==> src/rtl/ws2812_pkg.sv <==
// Shared definitions for the WS2812 frame streamer: FSM states, GRB layout,
// default timing for common clocks and the brightness scaling helpers.
package ws2812_pkg;

    typedef enum logic [2:0] {
        ST_IDLE,
        ST_PREFETCH,
        ST_WAIT,
        ST_SEND,
        ST_LATCH
    } state_t;

    localparam int unsigned G_LSB = 16;
    localparam int unsigned R_LSB = 8;
    localparam int unsigned B_LSB = 0;

    // 50 MHz: 400 ns / 800 ns highs, 1.26 us cell, 60 us latch
    localparam int unsigned T0H_50M    = 20;
    localparam int unsigned T1H_50M    = 40;
    localparam int unsigned TBIT_50M   = 63;
    localparam int unsigned TRESET_50M = 3000;

    localparam int unsigned T0H_25M    = 10;
    localparam int unsigned T1H_25M    = 20;
    localparam int unsigned TBIT_25M   = 32;
    localparam int unsigned TRESET_25M = 1500;

    // (c * (b + 1)) >> 8: b = 255 passes c through unchanged, b = 0 yields 0
    function automatic logic [7:0] scale_channel(input logic [7:0] c, input logic [7:0] b);
        logic [15:0] prod;
        prod = {8'd0, c} * ({8'd0, b} + 16'd1);
        return prod[15:8];
    endfunction

    function automatic logic [23:0] scale_grb(input logic [23:0] px, input logic [7:0] b);
        logic [23:0] res;
        res = '0;
        res[G_LSB +: 8] = scale_channel(px[G_LSB +: 8], b);
        res[R_LSB +: 8] = scale_channel(px[R_LSB +: 8], b);
        res[B_LSB +: 8] = scale_channel(px[B_LSB +: 8], b);
        return res;
    endfunction

endpackage

==> src/rtl/ws2812_bit_encoder.sv <==
// Emits one WS2812 bit cell of TBIT cycles per accepted bit; a new bit is
// accepted when idle or on the last cycle of the current cell.
module ws2812_bit_encoder #(
    parameter int unsigned T0H  = 20,
    parameter int unsigned T1H  = 40,
    parameter int unsigned TBIT = 63
) (
    input  logic clk,
    input  logic rst,
    input  logic bit_valid,
    input  logic bit_value,
    output logic dout,
    output logic bit_last,
    output logic bit_prefetch
);

    localparam int unsigned CW = $clog2(TBIT);

    logic          active;
    logic          val;
    logic [CW-1:0] cnt;

    assign bit_last     = active && (cnt == CW'(TBIT - 1));
    assign bit_prefetch = active && (cnt == '0);

    always_ff @(posedge clk or posedge rst) begin
        if (rst) begin
            active <= 1'b0;
            val    <= 1'b0;
            cnt    <= '0;
            dout   <= 1'b0;
        end else if (bit_valid && (!active || bit_last)) begin
            active <= 1'b1;
            val    <= bit_value;
            cnt    <= '0;
            dout   <= 1'b1;
        end else if (active) begin
            if (bit_last) begin
                active <= 1'b0;
                dout   <= 1'b0;
            end else begin
                cnt  <= cnt + CW'(1);
                dout <= (cnt + CW'(1)) < (val ? CW'(T1H) : CW'(T0H));
            end
        end
    end

endmodule

==> src/rtl/ws2812_frame_streamer.sv <==
// Streams NUM_LEDS brightness-scaled GRB pixels from an external one-cycle
// latency pixel source onto a WS2812 data line, one-shot or continuously.
module ws2812_frame_streamer
    import ws2812_pkg::*;
#(
    parameter int unsigned NUM_LEDS = 64,
    parameter int unsigned T0H      = T0H_50M,
    parameter int unsigned T1H      = T1H_50M,
    parameter int unsigned TBIT     = TBIT_50M,
    parameter int unsigned TRESET   = TRESET_50M
) (
    input  logic clk,
    input  logic rst,
    input  logic start,
    input  logic continuous,
    input  logic [7:0] bright,
    output logic pix_req,
    output logic [((NUM_LEDS > 1) ? $clog2(NUM_LEDS) : 1)-1:0] pix_addr,
    input  logic [23:0] pix_data,
    output logic dout,
    output logic busy,
    output logic done
);

    localparam int unsigned AW = (NUM_LEDS > 1) ? $clog2(NUM_LEDS) : 1;
    localparam int unsigned LW = (TRESET > 1) ? $clog2(TRESET) : 1;

    state_t        state;
    logic [7:0]    bright_q;
    logic [23:0]   sh;
    logic [23:0]   next_pix;
    logic [4:0]    bit_idx;
    logic [AW-1:0] pix_idx;
    logic [LW-1:0] lcnt;
    logic          cap_q;
    logic [23:0]   scaled;
    logic          last_pix;
    logic          bit_valid;
    logic          bit_value;
    logic          bit_last;
    logic          bit_prefetch;

    assign scaled   = scale_grb(pix_data, bright_q);
    assign last_pix = (pix_idx == AW'(NUM_LEDS - 1));

    // Next bit is offered on the last cycle of the running cell so cells abut
    always_comb begin
        bit_valid = 1'b0;
        bit_value = 1'b0;
        if (state == ST_WAIT) begin
            bit_valid = 1'b1;
            bit_value = scaled[23];
        end else if (state == ST_SEND && bit_last) begin
            if (bit_idx != 5'd0) begin
                bit_valid = 1'b1;
                bit_value = sh[bit_idx - 5'd1];
            end else if (!last_pix) begin
                bit_valid = 1'b1;
                bit_value = next_pix[23];
            end
        end
    end

    always_ff @(posedge clk or posedge rst) begin
        if (rst) begin
            state    <= ST_IDLE;
            bright_q <= '0;
            sh       <= '0;
            next_pix <= '0;
            bit_idx  <= '0;
            pix_idx  <= '0;
            lcnt     <= '0;
            cap_q    <= 1'b0;
            pix_req  <= 1'b0;
            pix_addr <= '0;
            busy     <= 1'b0;
            done     <= 1'b0;
        end else begin
            pix_req <= 1'b0;
            done    <= 1'b0;
            // Source answers one cycle after the strobe, i.e. the second cycle of bit 23
            cap_q   <= (state == ST_SEND) && pix_req && bit_prefetch;
            if (cap_q) next_pix <= scaled;

            case (state)
                ST_IDLE: begin
                    if (start) begin
                        state    <= ST_PREFETCH;
                        bright_q <= bright;
                        busy     <= 1'b1;
                        pix_req  <= 1'b1;
                        pix_addr <= '0;
                    end
                end
                ST_PREFETCH: state <= ST_WAIT;
                ST_WAIT: begin
                    sh      <= scaled;
                    bit_idx <= 5'd23;
                    pix_idx <= '0;
                    state   <= ST_SEND;
                    if (NUM_LEDS > 1) begin
                        pix_req  <= 1'b1;
                        pix_addr <= AW'(1);
                    end
                end
                ST_SEND: begin
                    if (bit_last) begin
                        if (bit_idx != 5'd0) begin
                            bit_idx <= bit_idx - 5'd1;
                        end else if (last_pix) begin
                            state <= ST_LATCH;
                            lcnt  <= '0;
                        end else begin
                            sh      <= next_pix;
                            bit_idx <= 5'd23;
                            pix_idx <= pix_idx + AW'(1);
                            if ((32'(pix_idx) + 32'd2) < NUM_LEDS) begin
                                pix_req  <= 1'b1;
                                pix_addr <= pix_idx + AW'(2);
                            end
                        end
                    end
                end
                ST_LATCH: begin
                    if (lcnt == LW'(TRESET - 1)) begin
                        done <= 1'b1;
                        if (continuous) begin
                            state    <= ST_PREFETCH;
                            bright_q <= bright;
                            pix_req  <= 1'b1;
                            pix_addr <= '0;
                        end else begin
                            state <= ST_IDLE;
                            busy  <= 1'b0;
                        end
                    end else begin
                        lcnt <= lcnt + LW'(1);
                    end
                end
                default: state <= ST_IDLE;
            endcase
        end
    end

    ws2812_bit_encoder #(
        .T0H  (T0H),
        .T1H  (T1H),
        .TBIT (TBIT)
    ) u_enc (
        .clk          (clk),
        .rst          (rst),
        .bit_valid    (bit_valid),
        .bit_value    (bit_value),
        .dout         (dout),
        .bit_last     (bit_last),
        .bit_prefetch (bit_prefetch)
    );

endmodule

==> config.mk <==
export PLATFORM = ihp-sg13g2
export DESIGN_NAME = ws2812_frame_streamer
export DESIGN_NICKNAME = d
export VERILOG_FILES = /design/src/rtl/ws2812_pkg.sv /design/src/rtl/ws2812_bit_encoder.sv /design/src/rtl/ws2812_frame_streamer.sv
export SDC_FILE = /design/constraint.sdc
export NUM_CORES = 1
export LEC_CHECK = 0
export BUFFER_PORTS_ARGS = -buffer_cell sg13g2_buf_2
export CORE_MARGIN = 17
export CORE_UTILIZATION = 45
export DETAILED_ROUTE_END_ITERATION = 8
export GPL_TIMING_DRIVEN = 1
export RECOVER_POWER = 100
export SLEW_MARGIN = 15
export SYNTH_ARGS = -nofsm -noshare
export SYNTH_HDL_FRONTEND = slang
export SYNTH_SLANG_ARGS = --single-unit
==> constraint.sdc <==
create_clock -name clk -period 4.9 [get_ports clk]
set_input_delay 0.735 -clock clk [delete_from_list [all_inputs] [get_ports clk]]
set_output_delay 0.735 -clock clk [all_outputs]
set_load 0.05 [all_outputs]
==> ihp-sg13g2_excerpts/config.mk <==
# From ihp-sg13g2/config.mk (excerpt)
# A value set with ?= is a default, which the design's own settings replace.
export DONT_USE_CELLS += \
sg13g2_lgcp_1 \
sg13g2_sighold \
sg13g2_slgcp_1 \
sg13g2_dfrbp_2
export MIN_ROUTING_LAYER    ?= Metal2
export MAX_ROUTING_LAYER    ?= Metal5
==> ihp-sg13g2_excerpts/tech.lef <==
# From ihp-sg13g2/lef/sg13g2_tech.lef (excerpt)
LAYER Metal1
  TYPE ROUTING ;
  DIRECTION HORIZONTAL ;
  PITCH 0.42 ;
  WIDTH 0.16 ;
END Metal1
LAYER Metal2
  TYPE ROUTING ;
  DIRECTION VERTICAL ;
  PITCH 0.48 ;
  WIDTH 0.20 ;
END Metal2
LAYER Metal3
  TYPE ROUTING ;
  DIRECTION HORIZONTAL ;
  PITCH 0.42 ;
  WIDTH 0.20 ;
END Metal3
LAYER Metal4
  TYPE ROUTING ;
  DIRECTION VERTICAL ;
  PITCH 0.48 ;
  WIDTH 0.20 ;
END Metal4
LAYER Metal5
  TYPE ROUTING ;
  DIRECTION HORIZONTAL ;
  PITCH 0.42 ;
  WIDTH 0.20 ;
END Metal5
# From ihp-sg13g2/lef/sg13g2_stdcell.lef (excerpt)
SITE CoreSite
  CLASS CORE ;
  SIZE 0.48 BY 3.78 ;
END CoreSite
==> ihp-sg13g2_excerpts/setRC.tcl <==
# From ihp-sg13g2/setRC.tcl (excerpt)
# Resistance in kohm and capacitance in pF, per um of wire. Final timing uses extracted values instead.
set_layer_rc -layer Metal2 -resistance 2.53519E-03 -capacitance 1.69121E-04
set_layer_rc -layer Metal3 -resistance 1.54329E-03 -capacitance 1.82832E-04
set_layer_rc -layer Metal4 -resistance 6.31424E-04 -capacitance 1.66454E-04
set_layer_rc -layer Metal5 -resistance 6.84051E-04 -capacitance 8.57431E-05
set_wire_rc -signal -resistance 2.07259E-03 -capacitance 1.73072E-04
set_wire_rc -clock -resistance 2.48603E-03 -capacitance 1.44812E-04
==> ihp-sg13g2_excerpts/cells.lib <==
/* Excerpt of the cell library that the flow read, with its values unchanged. Cells: for some kinds
   of gate, the type with the most instances after synthesis of the first run. It also covers part
   of the worst setup path after synthesis of the first run. Some of that path's arcs have their
   delay table, with only the index points near the path's slews and loads. Where several tables fit
   an arc's edges, the slowest sets its delay; tables that set no delay on this path are left out.
   The other tables are samples, cut to their first index points. Everything else is left out. */
/* ihp-sg13g2/lib/sg13g2_stdcell_typ_1p20V_25C.lib */
library (sg13g2_stdcell_typ_1p20V_25C) {
  delay_model : table_lookup;
  capacitive_load_unit (1,pf);
  leakage_power_unit : "1pW";
  time_unit : "1ns";
  voltage_unit : "1V";
  input_threshold_pct_fall : 50;
  input_threshold_pct_rise : 50;
  nom_temperature : 25;
  nom_voltage : 1.2;
  output_threshold_pct_fall : 50;
  output_threshold_pct_rise : 50;
  slew_lower_threshold_pct_fall : 20;
  slew_lower_threshold_pct_rise : 20;
  slew_upper_threshold_pct_fall : 80;
  slew_upper_threshold_pct_rise : 80;
  operating_conditions (sg13g2_stdcell_typ_1p20V_25C) {
    process : 1;
    temperature : 25;
    voltage : 1.2;
  }
  power_lut_template (POWER_7x7ds1) {
    variable_1 : input_transition_time;
    variable_2 : total_output_net_capacitance;
  }
  lu_table_template (TIMING_DELAY_7x7ds1) {
    variable_1 : input_net_transition;
    variable_2 : total_output_net_capacitance;
  }
  cell (sg13g2_a22oi_1) {
    area : 10.8486;
    pin (Y) {
      direction : "output";
      function : "!((A1*A2)+(B1*B2))";
      timing () {
        related_pin : "A2";
        timing_sense : negative_unate;
        timing_type : combinational;
        when : "(A1 * B1)";
        cell_rise (TIMING_DELAY_7x7ds1) {
          index_1 ("0.0186, 0.0966");
          index_2 ("0.001, 0.0234");
          values ( \
            "0.0613914, 0.19217", \
            "0.0914372, 0.225951" \
          );
        }
      }
    }
    pin (A1) {
      direction : "input";
      capacitance : 0.00310361;
      rise_capacitance : 0.00308057;
      fall_capacitance : 0.00312665;
    }
    pin (A2) {
      direction : "input";
      capacitance : 0.00309569;
      rise_capacitance : 0.00314706;
      fall_capacitance : 0.00304433;
    }
    pin (B1) {
      direction : "input";
      capacitance : 0.00303787;
      rise_capacitance : 0.00317505;
      fall_capacitance : 0.0029007;
    }
    pin (B2) {
      direction : "input";
      capacitance : 0.00301539;
      rise_capacitance : 0.00307879;
      fall_capacitance : 0.002952;
    }
  }
  cell (sg13g2_and2_1) {
    area : 9.072;
    pin (X) {
      direction : "output";
      function : "(A*B)";
      timing () {
        related_pin : "A";
        timing_sense : positive_unate;
        timing_type : combinational;
        cell_fall (TIMING_DELAY_7x7ds1) {
          index_1 ("0.0186, 0.0966, 0.174");
          index_2 ("0.001, 0.0234");
          values ( \
            "0.0563805, 0.112298", \
            "0.0899375, 0.147249", \
            "0.110853, 0.169767" \
          );
        }
      }
    }
    pin (A) {
      direction : "input";
      capacitance : 0.00254256;
      rise_capacitance : 0.00254437;
      fall_capacitance : 0.00254074;
    }
    pin (B) {
      direction : "input";
      capacitance : 0.00253612;
      rise_capacitance : 0.0025895;
      fall_capacitance : 0.00248274;
    }
  }
  cell (sg13g2_buf_1) {
    area : 7.2576;
    cell_leakage_power : 110.317;
    pin (X) {
      direction : "output";
      function : "A";
    }
    pin (A) {
      direction : "input";
      capacitance : 0.00226339;
      rise_capacitance : 0.00229273;
      fall_capacitance : 0.00223405;
    }
  }
  cell (sg13g2_buf_8) {
    area : 23.5872;
    pin (X) {
      direction : "output";
      function : "A";
      timing () {
        related_pin : "A";
        timing_sense : positive_unate;
        timing_type : combinational;
        cell_rise (TIMING_DELAY_7x7ds1) {
          index_1 ("0.0186, 0.0966, 0.174");
          index_2 ("0.001, 0.1872, 0.312");
          values ( \
            "0.0558704, 0.128711, 0.172578", \
            "0.0936785, 0.167695, 0.211413", \
            "0.118276, 0.194256, 0.23788" \
          );
        }
      }
    }
    pin (A) {
      direction : "input";
      capacitance : 0.00856578;
      rise_capacitance : 0.00870885;
      fall_capacitance : 0.00842272;
    }
  }
  cell (sg13g2_nand2_1) {
    area : 7.2576;
    cell_leakage_power : 81.2456;
    pin (Y) {
      direction : "output";
      function : "!(A*B)";
    }
    pin (A) {
      direction : "input";
      capacitance : 0.00288593;
      rise_capacitance : 0.00292764;
      fall_capacitance : 0.00284422;
    }
    pin (B) {
      direction : "input";
      capacitance : 0.00297812;
      rise_capacitance : 0.00309603;
      fall_capacitance : 0.0028602;
    }
  }
  cell (sg13g2_nor2_1) {
    area : 7.2576;
    cell_leakage_power : 82.9235;
    pin (Y) {
      direction : "output";
      function : "!(A+B)";
    }
    pin (A) {
      direction : "input";
      capacitance : 0.00304068;
      rise_capacitance : 0.00301218;
      fall_capacitance : 0.00306918;
    }
    pin (B) {
      direction : "input";
      capacitance : 0.00291906;
      rise_capacitance : 0.00299277;
      fall_capacitance : 0.00284534;
    }
  }
  cell (sg13g2_nor4_2) {
    area : 21.7728;
    pin (Y) {
      direction : "output";
      function : "!(A+B+C+D)";
      timing () {
        related_pin : "B";
        timing_sense : negative_unate;
        timing_type : combinational;
        cell_rise (TIMING_DELAY_7x7ds1) {
          index_1 ("0.0186, 0.0966");
          index_2 ("0.001, 0.0468");
          values ( \
            "0.106402, 0.381209", \
            "0.131772, 0.407908" \
          );
        }
      }
    }
    pin (A) {
      direction : "input";
      capacitance : 0.00575888;
      rise_capacitance : 0.00569235;
      fall_capacitance : 0.0058254;
    }
    pin (B) {
      direction : "input";
      capacitance : 0.00571716;
      rise_capacitance : 0.00569981;
      fall_capacitance : 0.0057345;
    }
    pin (C) {
      direction : "input";
      capacitance : 0.00567206;
      rise_capacitance : 0.00570015;
      fall_capacitance : 0.00564397;
    }
    pin (D) {
      direction : "input";
      capacitance : 0.00553397;
      rise_capacitance : 0.00571868;
      fall_capacitance : 0.00534926;
    }
  }
  cell (sg13g2_o21ai_1) {
    area : 9.072;
    cell_leakage_power : 126.64;
    pin (Y) {
      direction : "output";
      function : "!((A1+A2)*B1)";
      internal_power () {
        related_pin : "B1";
        rise_power (POWER_7x7ds1) {
          index_1 ("0.0186, 0.0966");
          index_2 ("0.001, 0.0234, 0.039");
          values ( \
            "0.00172614, 0.00224959, 0.00224182", \
            "0.00156982, 0.00200902, 0.00204874" \
          );
        }
      }
    }
    pin (A1) {
      direction : "input";
      capacitance : 0.00337155;
      rise_capacitance : 0.00346418;
      fall_capacitance : 0.00327892;
    }
    pin (A2) {
      direction : "input";
      capacitance : 0.0033406;
      rise_capacitance : 0.00352754;
      fall_capacitance : 0.00315366;
    }
    pin (B1) {
      direction : "input";
      capacitance : 0.00320963;
      rise_capacitance : 0.00329962;
      fall_capacitance : 0.00311964;
    }
  }
  cell (sg13g2_or4_2) {
    area : 16.3296;
    pin (X) {
      direction : "output";
      function : "(A+B+C+D)";
      timing () {
        related_pin : "B";
        timing_sense : positive_unate;
        timing_type : combinational;
        cell_rise (TIMING_DELAY_7x7ds1) {
          index_1 ("0.0186, 0.0966, 0.174, 0.3294");
          index_2 ("0.001, 0.0468, 0.078");
          values ( \
            "0.0765428, 0.150775, 0.194907", \
            "0.120749, 0.195589, 0.239576", \
            "0.152455, 0.229173, 0.273003", \
            "0.199627, 0.280788, 0.324746" \
          );
        }
      }
    }
    pin (A) {
      direction : "input";
      capacitance : 0.00256792;
      rise_capacitance : 0.0025786;
      fall_capacitance : 0.00255723;
    }
    pin (B) {
      direction : "input";
      capacitance : 0.00249513;
      rise_capacitance : 0.00252724;
      fall_capacitance : 0.00246302;
    }
    pin (C) {
      direction : "input";
      capacitance : 0.0024635;
      rise_capacitance : 0.00251222;
      fall_capacitance : 0.00241478;
    }
    pin (D) {
      direction : "input";
      capacitance : 0.00237806;
      rise_capacitance : 0.00248319;
      fall_capacitance : 0.00227294;
    }
  }
  cell (sg13g2_xor2_1) {
    area : 14.5152;
    pin (X) {
      direction : "output";
      function : "(A^B)";
      timing () {
        related_pin : "B";
        timing_sense : positive_unate;
        timing_type : combinational;
        when : "!A";
        cell_fall (TIMING_DELAY_7x7ds1) {
          index_1 ("0.0966, 0.174");
          index_2 ("0.001, 0.0234");
          values ( \
            "0.112178, 0.174534", \
            "0.133433, 0.197358" \
          );
        }
      }
      timing () {
        related_pin : "B";
        timing_sense : non_unate;
        timing_type : combinational;
        cell_fall (TIMING_DELAY_7x7ds1) {
          index_1 ("0.0966, 0.174");
          index_2 ("0.001, 0.0234");
          values ( \
            "0.0684126, 0.17613", \
            "0.0867431, 0.213214" \
          );
        }
      }
    }
    pin (A) {
      direction : "input";
      capacitance : 0.00574527;
      rise_capacitance : 0.00581365;
      fall_capacitance : 0.00567688;
    }
    pin (B) {
      direction : "input";
      capacitance : 0.00513561;
      rise_capacitance : 0.00521677;
      fall_capacitance : 0.00505445;
    }
  }
}
Cells and area after synthesis of the first run, for the excerpt's cell types:

Cells by type
* buf_1: number 258, total area 1872.5 sq um
* o21ai_1: number 257, total area 2331.5 sq um
* nand2_1: number 248, total area 1799.9 sq um
* nor2_1: number 203, total area 1473.3 sq um
* a22oi_1: number 93, total area 1008.9 sq um
* and2_1: number 69, total area 626.0 sq um
* xor2_1: number 58, total area 841.9 sq um
* buf_8: number 9, total area 212.3 sq um
* nor4_2: number 4, total area 87.1 sq um
* or4_2: number 1, total area 16.3 sq um
* other types (27): number 1208, total area 16924.7 sq um
* total: number 2408, total area 27194.3 sq um

Cell delays on the worst setup path before layout of the first run:

Ideal clock, no wire load.

* path kind: input to register
* input arrival: 0.7350 ns

Arcs
* buf_1: arc A -> X, edges fall -> fall, input slew 0.0000 ns, fanout 5, load capacitance 0.0127 pF, arc delay 0.0736 ns
* and2_1: arc A -> X, edges fall -> fall, input slew 0.0482 ns, fanout 2, load capacitance 0.0058 pF, arc delay 0.0814 ns
* a22oi_1: arc A2 -> Y, edges fall -> rise, input slew 0.0297 ns, fanout 1, load capacitance 0.0031 pF, arc delay 0.0781 ns
* nand4_1: arc D -> Y, edges rise -> fall, input slew 0.0673 ns, fanout 2, load capacitance 0.0106 pF, arc delay 0.1766 ns
* xor2_1: arc B -> X, edges fall -> fall, input slew 0.1531 ns, fanout 1, load capacitance 0.0028 pF, arc delay 0.1329 ns
* nor2_1: arc B -> Y, edges fall -> rise, input slew 0.0615 ns, fanout 3, load capacitance 0.0116 pF, arc delay 0.1142 ns
* xnor2_1: arc A -> Y, edges rise -> rise, input slew 0.1183 ns, fanout 2, load capacitance 0.0108 pF, arc delay 0.1475 ns
* xnor2_1: arc A -> Y, edges rise -> rise, input slew 0.1316 ns, fanout 5, load capacitance 0.0194 pF, arc delay 0.2061 ns
* mux2_1: arc S -> X, edges rise -> fall, input slew 0.1984 ns, fanout 2, load capacitance 0.0115 pF, arc delay 0.2289 ns
* nor4_2: arc A -> Y, edges fall -> rise, input slew 0.0595 ns, fanout 2, load capacitance 0.0055 pF, arc delay 0.1516 ns
* or4_2: arc B -> X, edges rise -> rise, input slew 0.1127 ns, fanout 3, load capacitance 0.0073 pF, arc delay 0.1376 ns
* and3_2: arc A -> X, edges rise -> rise, input slew 0.0341 ns, fanout 1, load capacitance 0.0087 pF, arc delay 0.1339 ns
* buf_8: arc A -> X, edges rise -> rise, input slew 0.0458 ns, fanout 5, load capacitance 0.0208 pF, arc delay 0.0768 ns
* a21oi_2: arc B1 -> Y, edges rise -> fall, input slew 0.0251 ns, fanout 1, load capacitance 0.0057 pF, arc delay 0.0275 ns
* nor4_2: arc B -> Y, edges fall -> rise, input slew 0.0402 ns, fanout 4, load capacitance 0.0145 pF, arc delay 0.1946 ns
* mux2_1: arc S -> X, edges rise -> fall, input slew 0.1836 ns, fanout 1, load capacitance 0.0030 pF, arc delay 0.2011 ns
* nor3_1: arc B -> Y, edges fall -> rise, input slew 0.0359 ns, fanout 1, load capacitance 0.0052 pF, arc delay 0.1145 ns
* xor2_1: arc B -> X, edges rise -> fall, input slew 0.1088 ns, fanout 2, load capacitance 0.0060 pF, arc delay 0.0958 ns
* a221oi_1: arc B2 -> Y, edges fall -> rise, input slew 0.0696 ns, fanout 1, load capacitance 0.0014 pF, arc delay 0.1299 ns

* arrival: 3.2376 ns
* data required time: 4.7615 ns
* setup slack: 1.5239 ns

==> metrics.txt, run 1 <==
share of cells above drive strength 1 2.66%; post-cts sizing count 0; HPWL after detailed placement 53200 um; Mapped Area 27200 sq um; top cells by area, synth dfrbpq_1 18%, o21ai_1 8.6%, xnor2_1 7.5%; CP endpoint kind register; gr usage total 10.8%; sequential area share after synthesis 18.2%; ANT nets after route 0; grt ovf 0; RR Endpoint sh[23]$_DFFE_PP0P_; total length of routed wires 65100 um; fmax 0.232 GHz; reg2reg setup slack 0.59 ns; Max clock buf depth 2; ANT cells 0; Setup crit start kind register; Worst EP arrival 4.47 ns; synth unique cells 37; area leader, netlist dfrbpq_1; status complete, but fails checks; MaxCap Viol Count 0; worst clock skew 0.0108 ns; pwr/cell area 112 nW/um^2; Synth top area share 18.2%; layout net count 2397; Net Count, Synth 2444; DR vias 16593; Layout area overhead 0.0936%; hold depth 2; Worst-Skew Late Latency 0.30 ns; RSZ-0062 raised after global routing no; first-pass GRT wire length 102000 um; Slew Limit Headroom 74.4%; total negative slack 0 ns; max incr delay on CP 0.62 ns; Min-Delay Path Class register to register; fillers 3813; DRT iter0 DRCs 1243; die area 78300 sq um; Worst path slowest cell nor3_1; Die Y 280 um; CTS Root Cell buf_8; Pre-antenna DRT Iters 5; DRC 0; total power 3.05 mW; GP Congestion 0.502; HP Start sh[20]$_DFFE_PP0P_; tapcell count 0; vias in the first global route 15891; failing checks fanout limit; vias per inst 7.00; H-tree lvl count 4; CTS tree built; Row Count 64; Pins Over Slew Limit 0; max-fanout violation count 1; Hold Path End sh[20]$_DFFE_PP0P_; largest net degree at the start of global routing 17; clock sink count 101; main flop type after synthesis dfrbpq_1; Crit path max-delay family simple AND/OR/NAND/NOR gates; Worst-Margin Slew 0.642 ns; Post-CTS Setup Bufs 0; fin crit period 4.31 ns; Leak 2100 nW; Core Util, Final 45.9%; Max Fanout on Critical Path 8; core area 59300 sq um; top-count cell post-synth buf_1; Final period util 87.9%; Hold Vio Cnt, Final 0; Synth Register Bits 101; Wirelength per Cell 27.5 um; Max IR drop VDD 3.04 mV; FF-to-FF Start bright_q[0]$_DFFE_PP0P_; synthesized instance count 2408; Starting Density 45.8%; Setup Crit Path Kind register to register; width of the die 280 um; Reg clk slew, reported paths 0.03 ns; number of port buffers 45; Reg2Reg Depth 18; IO Pins 46; CP bufs+invs 1; syn avg cell area 11.3 sq um; Synth top cells by count 258 x buf_1, 257 x o21ai_1, 248 x nand2_1; YS warnings 1; Critical Path, Cell by Cell buf_1 -> nand3_1 -> nor3_1 -> o21ai_1 -> xnor2_1 -> xnor2_1 -> xnor2_1 -> xnor2_1 -> mux2_1 -> nor4_1 -> or4_2 -> and3_1 -> a21oi_2 -> nor4_1 -> a221oi_1 -> o21ai_1 -> a21oi_1 -> a221oi_1; CP Data Required Time 5.06 ns; most frequent CP cell xnor2_1; initial antenna violation count 0; clock buffer count from CTS 17; final setup violation count 0; hold buffers post-CTS 0
-- cells in the final DEF (no fill, tap or decap), drive strengths merged --
master,instances
buf,272
o21ai,257
nand2,248
nor2,203
a21oi,190
xnor2,140
nand3,126
inv,106
dfrbpq,101
a22oi,93
and2,69
a21o,67
xor2,58
nor3,57
a221oi,54
nand2b,50
or2,47
nor2b,42
mux2,42
nand4,38
nor4,31
nand3b,23
and3,21
and4,20
or3,11
or4,3
mux4,1
-- flip-flops by register name, indices dropped and copies added, names as in the netlist --
signal and flops:
bit_idx 5, bright_q 8, busy 1, cap_q 1
done 1, lcnt 12, next_pix 24, pix_addr 6
pix_idx 6, pix_req 1, sh 24, state 3
u_enc.active 1, u_enc.cnt 6, u_enc.dout 1, u_enc.val 1
-- worst register-to-register path, stage by stage (launching register included) --
cell	delay (ns)
dfrbpq_1	0.23
buf_1	0.17
nand3_1	0.35
nor3_1	0.62
o21ai_1	0.22
xnor2_1	0.14
xnor2_1	0.15
xnor2_1	0.19
xnor2_1	0.25
mux2_1	0.24
nor4_1	0.21
or4_2	0.18
and3_1	0.19
a21oi_2	0.05
nor4_1	0.35
a221oi_1	0.12
o21ai_1	0.24
a21oi_1	0.14
a221oi_1	0.15
-- worst max path at each step --
stage | start | endpoint | depth (start not counted) | slack (ns)
floorplan | pix_data[19] | sh[21]$_DFFE_PP0P_ | 19 | 1.52
global placement | bright_q[0]$_DFFE_PP0P_ | sh[21]$_DFFE_PP0P_ | 18 | 1.02
detailed placement | bright_q[0]$_DFFE_PP0P_ | sh[21]$_DFFE_PP0P_ | 18 | 0.90
CTS | bright_q[0]$_DFFE_PP0P_ | sh[21]$_DFFE_PP0P_ | 18 | 0.96
global route | bright_q[0]$_DFFE_PP0P_ | sh[21]$_DFFE_PP0P_ | 18 | 0.23
finish | bright_q[0]$_DFFE_PP0P_ | sh[23]$_DFFE_PP0P_ | 18 | 0.59
-- cell families after synthesis --
family	count (synthesis)	share of synthesized area, %
AND/OR/NAND/NOR	989	31.8
AO/OA/AOI/OAI	661	24.7
buffers and inverters	416	11.7
XOR/XNOR	198	10.6
flip-flops	101	18.2
multiplexers	43	2.95
-- where the power goes --
group          switching, mW  internal (mW)
clock network          0.272          0.496
registers             0.0660           1.33
logic                  0.509          0.374
total                  0.846           2.20
-- final cells by class --
type | instances | area [sq um] | area share (%)
inverters | 95 | 521 | 1.91
multi-input cells | 1891 | 19000 | 69.9
repair buffers | 255 | 1920 | 7.04
clock buffers | 17 | 749 | 2.75
clock inverters | 11 | 59.9 | 0.220
flip-flops and latches | 101 | 4950 | 18.2
-- per-layer routing --
metal	up-vias	track usage, %	routed length, um
Metal5	-	0	31
Metal4	2	0.363	4130
Metal3	670	18.2	30500
Metal2	7709	25.3	30500
Metal1	8212	-	-
-- per-stage QoR --
| step | instances | setup WS (ns) | area (sq um) | hold slack, ns |
|---|---|---|---|---|
| 3_3_place_gp | 2342 | 1.02 | 26500 | 0.276 |
| 5_1_grt | 2370 | 0.233 | 27200 | 0.298 |
| 2_1_floorplan | 2408 | 1.52 | 27200 | 0.262 |
| 3_5_place_dp | 2342 | 0.895 | 26500 | 0.278 |
| 4_1_cts | 2370 | 0.961 | 27300 | 0.288 |
| 6_report | 2370 | 0.591 | 27200 | 0.287 |
Note: power is estimated with default switching activity, not from simulation.
==> run 2: changes to the inputs <==
--- a/config.mk
+++ b/config.mk
@@ -6,6 +6,7 @@
 export NUM_CORES = 1
 export LEC_CHECK = 0
 export BUFFER_PORTS_ARGS = -buffer_cell sg13g2_buf_2
+export CORE_ASPECT_RATIO = 1.4
 export CORE_MARGIN = 17
 export CORE_UTILIZATION = 45
 export DETAILED_ROUTE_END_ITERATION = 8
==> run 2 against run 1 <==
Against the previous run:
- design area up 0.25%
- sequential power hardly changed
- clock power is 0.5% higher
- the flow still finishes with violations (fanout limit)
- maximum frequency increased by 2.4%
- die area up 0.30%
- register-to-register slack improved by 0.10 ns
- critical path depth increased by 2
- first-iteration DRC count up 26%
- largest cell class unchanged
- flip-flop and latch count stayed put
- clock-buffer cell count is the same
- cell count grew 0.25%
==> metrics.txt, run 2 (synthesized netlist as in run 1, its figures left out) <==
fillers 3811; FF+latch area 4950 sq um; largest net degree at the start of global routing 17; clock sink count 101; Setup Crit Path Kind register to register; Pre-antenna DRT Iters 5; first-pass GRT wire length 100000 um; DR WL Metal4 7140 um; commonest non-fill, non-tap cell in the layout o21ai_1; gr usage total 10.5%; RSZ-0062 raised after global routing no; DRC 0; Post-CTS Setup Bufs 0; vias in the first global route 15596; fin crit period 4.21 ns; hold depth 2; Reg clk slew, reported paths 0.03 ns; Inst Count DP 2348; initial antenna violation count 0; Min-Delay Path Class register to register; GP Congestion 0.585; H-tree lvl count 4; Leak 2110 nW; Final period util 85.9%; ANT nets after route 0; tapcell count 0; final setup violation count 0; Worst-Margin Slew 0.580 ns; Hold Vio Cnt, Final 0; Layout area overhead 0.347%; Reg2Reg Depth 20; Row Count 76; layout net count 2403; fmax 0.238 GHz; Place WS 0.905 ns; post-layout instance area 27300 sq um; Wirelength per Cell 26.9 um; WHS 0.286 ns; Worst-Skew Late Latency 0.23 ns; status complete, but fails checks; Multi-input gate area 19000 sq um; Placed Instance Area 26500 sq um; CP endpoint kind register; failing checks fanout limit; pwr/cell area 111 nW/um^2; hold buffers post-CTS 0; Setup crit start kind register; Cell Count, Final, Fillers Out 2376; Max clock buf depth 2; MaxCap Viol Count 0; post-cts sizing count 0; vias per inst 7.10; Largest regs next_pix (24), sh (24), lcnt (12); Worst EP arrival 4.29 ns; ANT cells 0; PnR worst setup slack 0.693 ns; share of cells above drive strength 1 2.69%; Max IR drop VDD 2.47 mV; grt ovf 0; die area 78500 sq um; width of the die 242 um; Pins Over Slew Limit 0; IO Pins 46; total length of routed wires 64000 um; DRT iter0 DRCs 1562; CTS tree built; clock buffer count from CTS 17; total negative slack 0 ns; max-fanout violation count 1; CP Data Required Time 4.99 ns; Max Fanout on Critical Path 8; Slew Limit Headroom 76.9%; Starting Density 45.7%; HPWL after detailed placement 52800 um; Routed Metal2 length 31500 um; CTS Root Cell buf_16; worst clock skew 0.00996 ns; number of port buffers 45; DR vias 16871; WL Metal3 25200 um; most frequent cells in the layout 257 x o21ai_1, 248 x nand2_1, 225 x buf_1; core area 59600 sq um; Die Y 325 um
-- run 2: changes by cell type in the layout (fill, tap and decap cells not counted) --
cell,change
and3_1,-1
and3_2,+1
buf_1,+6
buf_16,+1
buf_8,-1
nor3_1,+1
nor3_2,-1
nor4_1,-1
nor4_2,+1
-- run 2: power by group --
part / switching [mW] / internal, mW / total [mW]
sequential: 0.0607 / 1.33 / 1.39
clock: 0.264 / 0.507 / 0.773
combinational: 0.501 / 0.375 / 0.876
-- run 2: worst paths after layout --
kind | endpoint | slack [ns] | start
worst max-delay path | sh[23]$_DFFE_PP0P_ | 0.69 | bright_q[1]$_DFFE_PP0P_
worst min-delay path | sh[4]$_DFFE_PP0P_ | 0.29 | sh[4]$_DFFE_PP0P_
worst max register to register | sh[23]$_DFFE_PP0P_ | 0.69 | bright_q[1]$_DFFE_PP0P_
worst min register to register | sh[4]$_DFFE_PP0P_ | 0.29 | sh[4]$_DFFE_PP0P_
max in group asynchronous | pix_addr[0]$_DFFE_PP0P_ | 2.93 | rst
min in group asynchronous | lcnt[6]$_DFFE_PP0P_ | 0.83 | rst
-- run 2: metrics by stage --
stage	total power, mW	util, %
after floorplan	2.11	-
after global placement	2.25	44.5
after detailed placement	2.28	44.5
after CTS	3.06	45.9
after global routing	3.20	45.8
final	3.04	45.8
-- run 2: worst max-delay path: stages, from the launching register on --
cell and delay, ns:
dfrbpq_1 0.25, buf_1 0.17, nand4_1 0.13, buf_1 0.19, buf_1 0.15, nor3_1 0.39, o21ai_1 0.32, xnor2_1 0.17
xnor2_1 0.16, xnor2_1 0.17, xnor2_1 0.25, mux2_1 0.24, nor4_1 0.22, or4_2 0.18, and3_1 0.18, a21oi_1 0.07
nor4_2 0.23, a221oi_1 0.09, o21ai_1 0.24, a21oi_1 0.14, a221oi_1 0.15
-- run 2: final cells by class --
class	instances	area share [%]
sequential	101	18.1
inverter	95	1.91
clock buffer	17	2.83
timing repair buffer	261	7.18
clock inverter	11	0.219
multi-input combinational	1891	69.7
-- run 2: routing by layer --
layer	up-vias	track usage (%)	share of wire, %
Metal1	8220	-	-
Metal2	7700	27.4	49
Metal3	932	14.7	39
Metal4	19	1.38	11
Metal5	-	0	0.22
==> run 3: changes to the inputs <==
--- a/config.mk
+++ b/config.mk
@@ -12,6 +12,7 @@
 export DETAILED_ROUTE_END_ITERATION = 8
 export GPL_TIMING_DRIVEN = 1
 export RECOVER_POWER = 100
+export REMOVE_ABC_BUFFERS = 1
 export SLEW_MARGIN = 15
 export SYNTH_ARGS = -nofsm -noshare
 export SYNTH_HDL_FRONTEND = slang
==> run 3 against run 2 <==
Against the previous run:
- the flow still finishes with violations (fanout limit)
- worst setup slack worse by 0.055 ns
- design area about the same
- non-clock buffer count rose by 3
- power rose by 0.61%
- combinational power about the same
- global-route usage up 0.60 points
- sequential share of layout area about the same
- die area unchanged
- cell count grew 0.13%
- register-to-register slack lost 0.06 ns
- clock skew grew 0.0076 ns
- largest power group unchanged
==> metrics.txt, run 3 (synthesized netlist as in run 1, its figures left out) <==
ANT nets after route 0; total negative slack 0 ns; Hold Vio Cnt, Final 0; cell-internal power 2.22 mW; fmax 0.235 GHz; CP Data Required Time 4.97 ns; hold buffers post-CTS 0; Setup Crit Path Kind register to register; initial antenna violation count 0; Max Fanout on Critical Path 8; Crit path max-delay family simple AND/OR/NAND/NOR gates; share of power burned in registers 45.7%; share of cells above drive strength 1 2.69%; ANT cells 0; FF-to-FF Start bright_q[3]$_DFFE_PP0P_; Die Y 325 um; Reg2Reg Depth 20; MaxCap Viol Count 0; width of the die 242 um; Starting Density 45.7%; DR vias 17112; RSZ-0062 raised after global routing no; max-fanout violation count 1; Inst Count DP 2351; most frequent cells in the layout 257 x o21ai_1, 248 x nand2_1, 226 x buf_1; layout net count 2406; pwr/cell area 112 nW/um^2; DRC 0; die area 78500 sq um; Slew Limit Headroom 75.1%; Min-Delay Path Class register to register; CTS tree built; Pre-antenna DRT Iters 5; Crit path depth 20; RR Endpoint sh[23]$_DFFE_PP0P_; CP bufs+invs 3; vias in the first global route 15564; final setup violation count 0; reg2reg setup slack 0.64 ns; DRT iter0 DRCs 1439; clock sink count 101; Cell Count, Final, Fillers Out 2379; CP endpoint kind register; GP Congestion 0.554; worst setup path startpoint bright_q[3]$_DFFE_PP0P_; Clock Power Share 25.7%; Worst EP arrival 4.34 ns; CTS Root Cell buf_16; status complete, but fails checks; Worst Setup EP sh[23]$_DFFE_PP0P_; Layout area overhead 0.447%; Leak 2110 nW; Worst-Skew Late Latency 0.23 ns; number of port buffers 45; tapcell count 0; sw frac 27.6%; Wirelength per Cell 28.5 um; total length of routed wires 67900 um; Worst-Margin Slew 0.625 ns; worst clock skew 0.0176 ns; post-cts sizing count 0; Setup crit start kind register; Row Count 76; IO Pins 46; core area 59600 sq um; Largest regs next_pix (24), sh (24), lcnt (12); H-tree lvl count 4; Reg clk slew, reported paths 0.03 ns; gr usage total 11.1%; Psw 0.844 mW; Max IR drop VDD 1.63 mV; max incr delay on CP 0.36 ns; largest net degree at the start of global routing 17; fin crit period 4.26 ns; vias per inst 7.19; Worst path slowest cell nand4_1; first-pass GRT wire length 105000 um; Max clock buf depth 2; Critical Path, Cell by Cell buf_1 -> nand4_1 -> buf_1 -> xnor2_1 -> buf_1 -> nand2_1 -> xnor2_1 -> xnor2_1 -> xor2_1 -> o21ai_1 -> and2_1 -> a21oi_1 -> a22oi_1 -> and3_1 -> a21oi_1 -> nor4_1 -> a221oi_1 -> o21ai_1 -> a21oi_1 -> a221oi_1; HPWL after detailed placement 55500 um; failing checks fanout limit; grt ovf 0; Pins Over Slew Limit 0; Final period util 87.0%; commonest non-fill, non-tap cell in the layout o21ai_1; Post-CTS Setup Bufs 0; Comb pwr share 28.6%; clock buffer count from CTS 17
==> run 3: cell type report <==
type | count | area [sq um]
Clock inverter | 11 | 59.9
Inverter | 95 | 521
Multi-Input combinational cell | 1891 | 19000
Sequential cell | 101 | 4950
Fill cell | 3812 | 32300
Clock buffer | 17 | 771
Timing Repair Buffer | 264 | 1990
==> run 3: per-layer routing <==
layer   routed length [um]  track usage (%)
Metal5                 117                0
Metal4                7660             1.70
Metal3               25900             15.0
Metal2               34200             29.4
==> run 3: worst register-to-register path, stage by stage (launching register included) <==
cell	delay, ns
dfrbpq_1	0.20
buf_1	0.19
nand4_1	0.36
buf_1	0.25
xnor2_1	0.30
buf_1	0.27
nand2_1	0.21
xnor2_1	0.14
xnor2_1	0.14
xor2_1	0.13
o21ai_1	0.17
and2_1	0.13
a21oi_1	0.14
a22oi_1	0.16
and3_1	0.22
a21oi_1	0.06
nor4_1	0.34
a221oi_1	0.11
o21ai_1	0.26
a21oi_1	0.16
a221oi_1	0.16
==> run 3: stage by stage <==
| stage | area [sq um] | utilization, % | hold WS, ns | total power, mW | worst slack (ns) |
|---|---|---|---|---|---|
| 2_1_floorplan | 24500 | - | 0.262 | 2.06 | 0.480 |
| 3_3_place_gp | 26500 | 44.5 | 0.280 | 2.26 | 0.962 |
| 3_5_place_dp | 26500 | 44.5 | 0.282 | 2.29 | 0.856 |
| 4_1_cts | 27400 | 45.9 | 0.290 | 3.08 | 0.856 |
| 5_1_grt | 27300 | 45.9 | 0.309 | 3.22 | 0.296 |
| 6_report | 27300 | 45.9 | 0.289 | 3.06 | 0.637 |
==> run 3: worst min-delay path by stage <==
| stage | start | end | slack (ns) | depth (start not counted) |
|---|---|---|---|---|
| finish | next_pix[19]$_DFFE_PP0P_ | next_pix[19]$_DFFE_PP0P_ | 0.29 | 2 |
| global route | sh[4]$_DFFE_PP0P_ | sh[4]$_DFFE_PP0P_ | 0.31 | 2 |
| CTS | next_pix[19]$_DFFE_PP0P_ | next_pix[19]$_DFFE_PP0P_ | 0.29 | 2 |
| detailed placement | next_pix[19]$_DFFE_PP0P_ | next_pix[19]$_DFFE_PP0P_ | 0.28 | 2 |
| global placement | next_pix[11]$_DFFE_PP0P_ | next_pix[11]$_DFFE_PP0P_ | 0.28 | 2 |
| floorplan | sh[4]$_DFFE_PP0P_ | sh[4]$_DFFE_PP0P_ | 0.26 | 2 |
==> run 3: power by group through the flow <==
| stage | Clock [mW] | Combinational (mW) | Sequential, mW |
|---|---|---|---|
| global placement | 0 | 0.853 | 1.40 |
| floorplan | 0 | 0.671 | 1.38 |
| CTS | 0.795 | 0.882 | 1.40 |
| global route | 0.825 | 0.988 | 1.41 |
| detailed placement | 0 | 0.878 | 1.41 |
| finish | 0.787 | 0.876 | 1.40 |
